<file path="src/rtl/jtag_scan_pkg.sv">
// Shared types, sequence constants and TMS/TDI pattern helpers for the JTAG scan controller.
package jtag_scan_pkg;

    typedef enum logic [1:0] {
        OP_TAP_RESET   = 2'd0,
        OP_IR_SCAN     = 2'd1,
        OP_DR_SCAN     = 2'd2,
        OP_IDLE_CYCLES = 2'd3
    } cmd_op_e;

    typedef enum logic [2:0] {
        ST_IDLE,
        ST_PRE,
        ST_SHIFT,
        ST_POST,
        ST_RESP
    } state_e;

    localparam int MAX_LEN   = 32;
    localparam int PRE_IR    = 4;
    localparam int PRE_DR    = 3;
    localparam int POST      = 2;
    localparam int RESET_LEN = 6;

    function automatic logic [5:0] clamp_len(input logic [5:0] len);
        if (len == 6'd0)
            return 6'd1;
        if (len > 6'(MAX_LEN))
            return 6'(MAX_LEN);
        return len;
    endfunction

    function automatic logic [5:0] pre_len(input cmd_op_e op);
        case (op)
            OP_TAP_RESET: return 6'(RESET_LEN);
            OP_IR_SCAN:   return 6'(PRE_IR);
            default:      return 6'(PRE_DR);
        endcase
    endfunction

    // TMS values of the PRE segment, bit k driven during TCK cycle k.
    function automatic logic [7:0] pre_tms(input cmd_op_e op);
        case (op)
            OP_TAP_RESET: return 8'b0001_1111;
            OP_IR_SCAN:   return 8'b0000_0011;
            default:      return 8'b0000_0001;
        endcase
    endfunction

    // {tms, tdi} to present during bit idx of segment st.
    function automatic logic [1:0] pin_bits(input state_e st, input cmd_op_e op, input logic [5:0] idx,
                                            input logic [5:0] len, input logic [31:0] data);
        logic       tms;
        logic       tdi;
        logic [7:0] pat;
        tms = 1'b0;
        tdi = 1'b0;
        pat = pre_tms(op);
        case (st)
            ST_PRE:   tms = pat[idx[2:0]];
            ST_SHIFT: begin
                if (op != OP_IDLE_CYCLES) begin
                    tms = (idx == len - 6'd1);
                    tdi = data[idx[4:0]];
                end
            end
            ST_POST:  tms = (idx == 6'd0);
            default:  ;
        endcase
        return {tms, tdi};
    endfunction

endpackage

</file>
<file path="src/rtl/jtag_tck_gen.sv">
// TCK divider: each TCK phase lasts CLK_DIV clk_in cycles; TCK is held low while disabled.
module jtag_tck_gen #(
    parameter int CLK_DIV = 4
) (
    input  logic clk_in,
    input  logic reset,
    input  logic enable,
    output logic tck,
    output logic rise_pulse,
    output logic fall_pulse
);

    localparam int CW = (CLK_DIV > 1) ? $clog2(CLK_DIV) : 1;

    logic [CW-1:0] div_cnt;
    logic          phase_end;

    // NOTE: pulses are high in the cycle before tck toggles, so users act on the same clk_in edge as the TCK edge.
    assign phase_end  = enable && (div_cnt == CW'(CLK_DIV - 1));
    assign rise_pulse = phase_end && !tck;
    assign fall_pulse = phase_end && tck;

    // NOTE: state registers use non-blocking assignments so every flop samples pre-edge values.
    always_ff @(posedge clk_in or posedge reset) begin
        if (reset) begin
            div_cnt <= '0;
            tck     <= 1'b0;
        end else if (!enable) begin
            div_cnt <= '0;
            tck     <= 1'b0;
        end else if (phase_end) begin
            div_cnt <= '0;
            tck     <= ~tck;
        end else begin
            div_cnt <= div_cnt + CW'(1);
        end
    end

endmodule

</file>
<file path="src/rtl/jtag_scan_ctrl.sv">
// JTAG scan controller: command/response channels driving TAP_RESET, IR/DR scans and idle cycles.
// Optional macro JTAG_SCAN_CTRL_TRST_EN adds a TRST pulse to TAP_RESET.
module jtag_scan_ctrl
    import jtag_scan_pkg::*;
#(
    parameter int CLK_DIV = 4
) (
    input  logic        clk_in,
    input  logic        reset,
    input  logic        cmd_valid,
    output logic        cmd_ready,
    input  logic [1:0]  cmd_op,
    input  logic [5:0]  cmd_len,
    input  logic [31:0] cmd_data,
    output logic        rsp_valid,
    input  logic        rsp_ready,
    output logic [31:0] rsp_data,
    output logic        rsp_err,
    output logic        jtag_tck,
    output logic        jtag_tms,
    output logic        jtag_tdi,
    output logic        jtag_trst,
    input  logic        jtag_tdo,
    output logic        busy
);

    state_e      state_q, state_d;
    cmd_op_e     op_q;
    cmd_op_e     cmd_op_in;
    logic [5:0]  len_q;
    logic [5:0]  len_eff;
    logic [31:0] data_q;
    logic [5:0]  bit_cnt;
    logic [5:0]  next_idx;
    logic [5:0]  seg_len;
    logic [31:0] cap_q;
    logic        tap_synced;
    logic        tck_en, tck_rise, tck_fall;
    logic        cmd_fire, seg_last, seg_done;

    assign cmd_op_in = cmd_op_e'(cmd_op);
    assign len_eff   = clamp_len(cmd_len);
    assign cmd_fire  = cmd_valid && cmd_ready;

    jtag_tck_gen #(
        .CLK_DIV(CLK_DIV)
    ) u_tck_gen (
        .clk_in    (clk_in),
        .reset     (reset),
        .enable    (tck_en),
        .tck       (jtag_tck),
        .rise_pulse(tck_rise),
        .fall_pulse(tck_fall)
    );

    always_comb begin
        seg_len = 6'd1;
        case (state_q)
            ST_PRE:   seg_len = pre_len(op_q);
            ST_SHIFT: seg_len = len_q;
            ST_POST:  seg_len = 6'(POST);
            default:  ;
        endcase
        seg_last = (bit_cnt == seg_len - 6'd1);
        seg_done = tck_fall && seg_last;
        next_idx = seg_last ? 6'd0 : bit_cnt + 6'd1;
    end

    always_ff @(posedge clk_in or posedge reset) begin
        if (reset)
            state_q <= ST_IDLE;
        else
            state_q <= state_d;
    end

    // NOTE: every output of this block gets a default first, so no path can infer a latch.
    always_comb begin
        state_d   = state_q;
        cmd_ready = 1'b0;
        rsp_valid = 1'b0;
        tck_en    = 1'b0;
        busy      = (state_q != ST_IDLE);
        unique case (state_q)
            ST_IDLE: begin
                // Held low during reset so nothing is accepted before the first post-reset cycle.
                cmd_ready = !reset;
                if (cmd_valid) begin
                    if (cmd_op_in == OP_TAP_RESET)
                        state_d = ST_PRE;
                    else if (!tap_synced)
                        state_d = ST_RESP;
                    else if (cmd_op_in == OP_IDLE_CYCLES)
                        state_d = ST_SHIFT;
                    else
                        state_d = ST_PRE;
                end
            end
            ST_PRE: begin
                tck_en = 1'b1;
                if (seg_done)
                    state_d = (op_q == OP_TAP_RESET) ? ST_RESP : ST_SHIFT;
            end
            ST_SHIFT: begin
                tck_en = 1'b1;
                if (seg_done)
                    state_d = (op_q == OP_IDLE_CYCLES) ? ST_RESP : ST_POST;
            end
            ST_POST: begin
                tck_en = 1'b1;
                if (seg_done)
                    state_d = ST_RESP;
            end
            ST_RESP: begin
                rsp_valid = 1'b1;
                if (rsp_ready)
                    state_d = ST_IDLE;
            end
            default: state_d = ST_IDLE;
        endcase
    end

    // NOTE: command/data registers are reset as well, so rsp_data is defined straight out of reset.
    always_ff @(posedge clk_in or posedge reset) begin
        if (reset) begin
            op_q       <= OP_TAP_RESET;
            len_q      <= 6'd1;
            data_q     <= '0;
            bit_cnt    <= '0;
            cap_q      <= '0;
            tap_synced <= 1'b0;
            jtag_tms   <= 1'b1;
            jtag_tdi   <= 1'b0;
            rsp_data   <= '0;
            rsp_err    <= 1'b0;
        end else begin
            if (cmd_fire) begin
                op_q     <= cmd_op_in;
                len_q    <= len_eff;
                data_q   <= cmd_data;
                bit_cnt  <= '0;
                cap_q    <= '0;
                rsp_data <= '0;
                // Only an unsynced scan jumps straight to RESP; pins stay untouched then.
                rsp_err  <= (state_d == ST_RESP);
                if (state_d != ST_RESP)
                    {jtag_tms, jtag_tdi} <= pin_bits(state_d, cmd_op_in, 6'd0, len_eff, cmd_data);
            end
            if (tck_rise && state_q == ST_SHIFT && op_q != OP_IDLE_CYCLES)
                cap_q[bit_cnt[4:0]] <= jtag_tdo;
            if (tck_fall) begin
                bit_cnt              <= next_idx;
                {jtag_tms, jtag_tdi} <= pin_bits(state_d, op_q, next_idx, len_q, data_q);
            end
            if (seg_done && state_d == ST_RESP) begin
                rsp_data <= (op_q == OP_IR_SCAN || op_q == OP_DR_SCAN) ? cap_q : '0;
                if (op_q == OP_TAP_RESET)
                    tap_synced <= 1'b1;
            end
        end
    end

`ifdef JTAG_SCAN_CTRL_TRST_EN
    logic trst_q;

    // TRST low for the first two TCK cycles of TAP_RESET, released as the third low phase starts.
    always_ff @(posedge clk_in or posedge reset) begin
        if (reset)
            trst_q <= 1'b1;
        else if (cmd_fire && cmd_op_in == OP_TAP_RESET)
            trst_q <= 1'b0;
        else if (tck_fall && state_q == ST_PRE && op_q == OP_TAP_RESET && bit_cnt == 6'd1)
            trst_q <= 1'b1;
    end

    assign jtag_trst = trst_q;
`else
    assign jtag_trst = 1'b1;
`endif

endmodule

</file>
<file path="config.mk">
export PLATFORM = asap7
export DESIGN_NAME = jtag_scan_ctrl
export DESIGN_NICKNAME = d
export VERILOG_FILES = /design/src/rtl/jtag_scan_pkg.sv /design/src/rtl/jtag_tck_gen.sv /design/src/rtl/jtag_scan_ctrl.sv
export SDC_FILE = /design/constraint.sdc
export NUM_CORES = 1
export LEC_CHECK = 0
export ABC_AREA = 0
export BUFFER_PORTS_ARGS = -buffer_cell BUFx2_ASAP7_75t_R
export CORE_MARGIN = 1
export CORE_UTILIZATION = 55
export CORNER = BC
export CTS_BUF_LIST = BUFx4_ASAP7_75t_R BUFx8_ASAP7_75t_R
export DETAILED_ROUTE_END_ITERATION = 8
export PLACE_DENSITY = 0.77
export REMOVE_ABC_BUFFERS = 1
export SYNTH_ARGS = -nofsm -noshare
export SYNTH_HDL_FRONTEND = slang
export SYNTH_HIERARCHICAL = 1
export SYNTH_MINIMUM_KEEP_SIZE = 0
export SYNTH_SLANG_ARGS = --single-unit
</file>
<file path="constraint.sdc">
# times in ps, capacitances in fF
create_clock -name clk_in -period 937 [get_ports clk_in]
set_clock_uncertainty 10 [all_clocks]
set_input_delay 140.55 -clock clk_in [delete_from_list [all_inputs] [get_ports clk_in]]
set_output_delay 140.55 -clock clk_in [all_outputs]
set_load 5 [all_outputs]
</file>
==> impl_results.md, run 1 <==
- Clock sinks: 120
- Final Hold Violating Endpoints: 0
- Warnings, synthesis: 33
- Max Cap Viol: 0
- Row cnt: between 40 and 50
- Residual DRC: 0
- Synth Flop Type: DFFASRHQNx1
- Via Count: roughly 6,700
- Top post-synthesis cells by area: DFFASRHQNx1 47%, OA21x2 6.1%, OAI22x1 5.7%
- Hold path depth: 1
- Reg-to-reg slack, setup: between 500 and 600 ps
- 1st-pass router iterations: 4
- GRT overflow: 0
- Clock Path Buffers: 2
- First DRT Iteration DRCs: 130
- Placed wire-length estimate: roughly 1300 um
- Slowest cell on the critical path: DFFASRHQNx1
- WP data required: around 970 ps
- Pleak: roughly 56 nW
- Postcts setup bufs: 0
- Final period util: 0.428
- Unrepaired setup endpoints after global routing: no
- Number of diodes: 0
- Routed Wire Length: approximately 1800 um
- Asr flop ratio synth: 1.00
- Post-Syn Area: just under 100 sq um
- Placed insts: roughly 920
- WS Path Type: register to register
- Critical Path Start Type: register
- R2R depth: 9
- Share of cells above drive strength 1: 0.331
- Fillers: 902
- Die ar.: about 240 sq um
- Area delta synth->final: 16.0%
- Netlist cell types: 44
- First-pass GRT wire length: about 3000 um
- IO Pins: 85
- Worst path depth: 9
- Gr usage total: 0.0975
- Register area share after synthesis: 0.465
- Cts repair resizes: 0
- CTS HTree Levels: 4
- CP max FO: 32
- WL/cell: roughly 1.9 um
- Crit. End Element: register
- Final number of setup-violating endpoints: 0
- Die height: around 15 um
- Vias in the first global route: 6,283
- Peak VDD IR: 0.00188 V
- Footprint of the multi-input gates: 45.8 sq um
- Pwr dens: 5870 nW/um^2
- Worst path arrival time: between 400 and 500 ps
- Most numerous cell in the Yosys netlist: DFFASRHQNx1
- Run status: complete, no violations
- Clock-pin slew on the worst setup and hold paths: approximately 12 ps
- HP Class: register to register
- Net count reported at finish: 888
- Synth area leader: DFFASRHQNx1
- Relative slew slack: 0.326
- Chip width: between 15 and 20 um
- Cts hold-fix bufs: 0
- Fin util: 0.645
- Top cells by count, synth: 120 x DFFASRHQNx1, 70 x INVx1, 58 x OA21x2
- Syn Area/Cell: ~0.15 sq um
- Top-area cell type share of the netlist area: 0.465
- WHS: about 27 ps
- Slew @ Worst Pin: 216 ps
- Skew-Pair Late Insertion Delay: approximately 57 ps
- Mapped Cells: 658
- Initial Util: 0.556
- Setup_tns: 0 ps
- Cts bufs inserted: 17
- Fin. max-slew vios: 0
- CP delay by family, top: buffers and inverters
- F_max: around 2.5 GHz
- Routed vias/inst: around 7
- Port Buf Inserts: 83
- FF+latch area: 45.5 sq um
- Final cell count without fillers: approximately 950
- Routed Antenna Nets: 0
- Placeable Area: 176 sq um
- Clock Root Buffer: BUFx4
- Worst path buffer plus inverter count: 2
- Synthesized flop and latch total: 120
- CP max stage delay: about 85 ps
- Placer Congestion: roughly 0.55
- CTS tree: done
- Fin crit period: 401 ps
- Largest net degree at the start of global routing: 73
- CP Cell Sequence: INVx1 > OR3x1 > AOI22x1 > AND3x1 > AO21x1 > AND2x2 > NAND2x1 > BUFx3 > OAI22x1
-- metal layers --
metal	vias to the layer above	GRT usage	routed length (um)
M1	2508	-	-
M2	3751	0.220	647
M3	423	0.198	916
M4	65	0.0334	194
M5	0	0.0276	53
M6	0	0	0
M7	-	0	0
-- power breakdown --
group	total, W	internal [W]	switching (W)
registers	0.000229	0.000192	0.0000371
clock network	0.000180	0.000105	0.0000749
logic	0.000256	0.000132	0.000124
total	0.000666	0.000429	0.000236
-- cells in the final DEF, fill, tap and decap left out, types with 3 or more instances in the layout --
master       instances
AND2x2              48
AND3x1              23
AND4x1              11
AO21x1              41
AO221x1              4
AO32x1               5
AOI211x1             3
AOI221x1             4
BUFx2               83
BUFx3                4
BUFx4                4
BUFx8               19
DFFASRHQNx1        120
INVx1               69
INVx2                6
INVx3                4
NAND2x1             51
NOR2x1              11
NOR3x1              16
OA211x2             11
OA21x2              58
OAI21x1             18
OAI22x1             38
OR2x2               19
OR3x1               22
OR4x1                3
TIEHIx1            121
XNOR2x2             11
-- state kept, by name (all words and copies together) (netlist names) --
| name | cells |
|---|---|
| data_q | 32 |
| jtag_tms | 1 |
| op_q | 2 |
| rsp_err | 1 |
| jtag_tdi | 1 |
| state_q | 3 |
| cap_q | 32 |
| tap_synced | 1 |
| bit_cnt | 6 |
| u_tck_gen/tck | 1 |
| rsp_data | 32 |
| u_tck_gen/div_cnt | 2 |
| len_q | 6 |
-- worst reg2reg max path: cells and delay by family, from the launching register on --
| family | cells | stage delay [ps] |
|---|---|---|
| buf+inv | 2 | 102 |
| compound gates | 3 | 92 |
| simple gates | 4 | 96 |
| flops | 1 | 85 |
-- area by class of cell --
cell class / count / area share
Clock buffer: 23 / 0.0329
Clock inverter: 8 / 0.00501
Inverter: 73 / 0.0289
Multi-Input combinational cell: 423 / 0.404
Sequential cell: 120 / 0.401
Tap cell: 98 / 0.0252
Tie cell: 121 / 0.0467
Timing Repair Buffer: 87 / 0.0564
-- cells by family (layout without fill, tap and decap cells) --
| group | count (synthesis) | after routing | share of synthesized area |
|---|---|---|---|
| and+or+nand+nor | 214 | 214 | 0.209 |
| adders and majority gates | 1 | 1 | 0.00134 |
| other | 2 | 121 | 0.000895 |
| DFF | 120 | 120 | 0.465 |
| xor gates and xnor gates | 14 | 14 | 0.0233 |
| buffers and inverters | 113 | 191 | 0.0659 |
| AOI/OAI and AO/OA | 194 | 194 | 0.235 |
-- final timing paths --
check,startpoint,endpoint
max in group asynchronous,reset,len_q[0]
worst min-delay path,cap_q[1],rsp_data[1]
worst max register to register,bit_cnt[0],rsp_data[5]
worst max-delay path,bit_cnt[0],rsp_data[5]
min in group asynchronous,reset,u_tck_gen/div_cnt[0]
worst min register to register,cap_q[1],rsp_data[1]
-- per-stage QoR --
stage / power (W) / instance area, sq um / setup WS, ps
after global placement: 0.000483 / 109 / 509
after global routing: 0.000686 / 113 / 534
after CTS: 0.000666 / 113 / 535
after detailed placement: 0.000487 / 109 / 503
final: 0.000666 / 113 / 536
after floorplan: 0.000454 / 99.8 / 179
No activity file was read; power rests on OpenSTA's default activity.
==> run 2: changes to the inputs <==
==> constraint.sdc (replaced) <==
# times in ps, capacitances in fF
create_clock -name clk_in -period 402 [get_ports clk_in]
set_clock_uncertainty 10 [all_clocks]
set_input_delay 60.3 -clock clk_in [delete_from_list [all_inputs] [get_ports clk_in]]
set_output_delay 60.3 -clock clk_in [all_outputs]
set_load 5 [all_outputs]
==> impl_results.md, run 2 (synthesis results as in run 1) <==
- CP max FO: 32 (unchanged)
- Share of cells above drive strength 1: 0.337 (was 0.331)
- Net Switching: 0.000571 W (was 0.000236 W)
- Vias in the first global route: 6,203 (was 6,283)
- 1st-pass router iterations: 4 (unchanged)
- Setup_tns: 0 ps (unchanged)
- Clock-pin slew on the worst setup and hold paths: 13 ps (was 12 ps)
- Failing checks: max-slew violations
- Unrepaired setup endpoints after global routing: no (unchanged)
- WS Path Type: register to register (unchanged)
- Slew @ Worst Pin: 332 ps (was 216 ps)
- Chip width: 15.3 um (unchanged)
- Routed Antenna Nets: 0 (unchanged)
- Critical Path Start Type: register (unchanged)
- CP Cell Sequence: NAND2x1 > OR3x2 > OR2x2 > AO221x1 > AOI22x1 > AND3x1 > AO21x1 > AND2x2 > NAND2x1 > BUFx6f > OAI22x1 (was INVx1 > OR3x1 > AOI22x1 > AND3x1 > AO21x1 > AND2x2 > NAND2x1 > BUFx3 > OAI22x1)
- WL/cell: 1.96 um (was 1.90 um)
- Clock Root Buffer: BUFx4 (unchanged)
- First-pass GRT wire length: 3060 um (was 2970 um)
- Gr usage total: 0.102 (was 0.0975)
- Number of diodes: 0 (unchanged)
- HP Class: primary input to register (was register to register)
- First DRT Iteration DRCs: 179 (was 130)
- Die ar.: 235 sq um (unchanged)
- Total power: 0.00157 W (was 0.000666 W)
- CTS tree: done (unchanged)
- Placeable Area: 176 sq um (unchanged)
- Placer Congestion: 0.570 (was 0.550)
- WP data required: 433 ps (was 967 ps)
- Cts bufs inserted: 17 (unchanged)
- Fin. max-slew vios: 35 (was 0)
- IO Pins: 85 (unchanged)
- Clock Path Buffers: 2 (unchanged)
- Switching fraction of total power: 0.364 (was 0.355)
- Pleak: 57.1 nW (was 55.8 nW)
- Footprint of the multi-input gates: 45.8 sq um (unchanged)
- Most common cell after layout, fill and taps aside: TIEHIx1 (unchanged)
- Routed Wire Length: 1890 um (was 1810 um)
- Row cnt: 49 (unchanged)
- Clock sinks: 120 (unchanged)
- Skew-Pair Late Insertion Delay: 59 ps (was 57 ps)
- Slowest cell on the critical path: DFFASRHQNx1 (unchanged)
- Largest net degree at the start of global routing: 118 (was 73)
- Final period util: 0.897 (was 0.428)
- Pwr dens: 13,700 nW/um^2 (was 5870 nW/um^2)
- Peak VDD IR: 0.00353 V (was 0.00188 V)
- Placed wire-length estimate: 1370 um (was 1320 um)
- Internal: 0.000996 W (was 0.000429 W)
- Net count reported at finish: 895 (was 888)
- Crit. End Element: register (unchanged)
- Port Buf Inserts: 83 (unchanged)
- Area delta synth->final: 17.0% (was 16.0%)
- Die height: 15.3 um (unchanged)
- Relative slew slack: -0.0361 (was 0.326)
- Fillers: 924 (was 902)
- Combinational group share of total power: 0.385 (about the same)
- CP max stage delay: 71 ps (was 85 ps)
- Worst path arrival time: 391 ps (was 432 ps)
- FF+latch area: 45.5 sq um (unchanged)
- CTS HTree Levels: 4 (unchanged)
- Residual DRC: 0 (unchanged)
- Final number of setup-violating endpoints: 0 (unchanged)
- Max Cap Viol: 0 (unchanged)
- Most frequent cells in the layout: 121 x TIEHIx1, 120 x DFFASRHQNx1, 84 x BUFx2, 69 x INVx1, 58 x OA21x2 (was 121 x TIEHIx1, 120 x DFFASRHQNx1, 83 x BUFx2, 69 x INVx1, 58 x OA21x2)
- Clock share of power: 0.273 (was 0.271)
- M3 Wirelength: 983 um (was 916 um)
- Sequential cell fraction of total power: 0.342 (was 0.344)
- M4 wire length: 185 um (was 194 um)
- Largest regs: cap_q (32), data_q (32), rsp_data (32) (unchanged)
- Final Hold Violating Endpoints: 0 (unchanged)
- Initial Util: 0.556 (unchanged)
- Most used cell along the critical path: NAND2x1
- F_max: 2.77 GHz (was 2.49 GHz)
- M2 WL: 653 um (was 647 um)
- GRT overflow: 0 (unchanged)
- Routed vias/inst: 7.10 (was 7.08)
- Run status: finished, violations left (was complete, no violations)
- Via Count: 6,825 (was 6,747)
- Fin crit period: 361 ps (was 401 ps)
## run 2: cell type report
class | count | area share
clock buffer | 21 | 0.0309
tie | 121 | 0.0463
inverter | 73 | 0.0287
multi-input combinational | 423 | 0.401
clock inverter | 11 | 0.00752
timing repair buffer | 94 | 0.0632
tap | 98 | 0.0250
sequential | 120 | 0.398
## run 2: path summary, 6_finish.rpt
check                      cells past startpoint                    to    startpoint  slack (ps)
max                                           11          rsp_data[30]    state_q[2]          41
min                                            2            data_q[31]  cmd_data[31]           6
max reg2reg                                   11          rsp_data[30]    state_q[2]          41
min reg2reg                                    1          rsp_data[10]     cap_q[10]          27
max in group asynchronous                      4          rsp_data[21]         reset         250
min in group asynchronous                      3  u_tck_gen/div_cnt[1]         reset           6
## run 2: worst max-delay path: cells and delay by family, from the launching register on
family | cells | cell delay [ps]
AO/OA/AOI/OAI | 4 | 89
flip-flops | 1 | 71
AND/OR/NAND/NOR | 6 | 129
buffers and inverters | 1 | 19
## run 2: power groups by stage
stage / Combinational [W] / Clock (W) / Sequential [W]
after detailed placement: 0.000598 / 0 / 0.000541
after global routing: 0.000623 / 0.000444 / 0.000540
after floorplan: 0.000527 / 0 / 0.000530
after CTS: 0.000600 / 0.000430 / 0.000534
after global placement: 0.000590 / 0 / 0.000539
final: 0.000603 / 0.000428 / 0.000535
## run 2: layer usage
layer  vias to the layer above  global-route usage  share of wire
M1                        2522                   -              -
M2                        3794               0.229           0.35
M3                         433               0.207           0.52
M4                          76              0.0310          0.098
M5                           0              0.0320          0.033
M6                           0                   0              0
M7                           -                   0              0
## run 2: timing repair
action / in CTS / in global routing
resized for setup: 0 / 0
setup buffers: 0 / 0
endpoints found under the setup margin: 0 / 0
endpoints found under the hold margin: 3 / 0
hold buffers: 1 / 0
## run 2: metrics by stage
| step | setup WS (ps) | instance area, sq um | utilization | hold WS [ps] | instances |
|---|---|---|---|---|---|
| after floorplan | -276 | 99.8 | - | 26.9 | 737 |
| after global placement | 63.0 | 110 | 0.625 | 28.7 | 928 |
| after detailed placement | 59.1 | 110 | 0.625 | 29.0 | 928 |
| after CTS | 54.8 | 114 | 0.651 | 4.31 | 961 |
| after global routing | 36.4 | 114 | 0.651 | 1.96 | 961 |
| final | 41.4 | 114 | 0.651 | 5.84 | 961 |
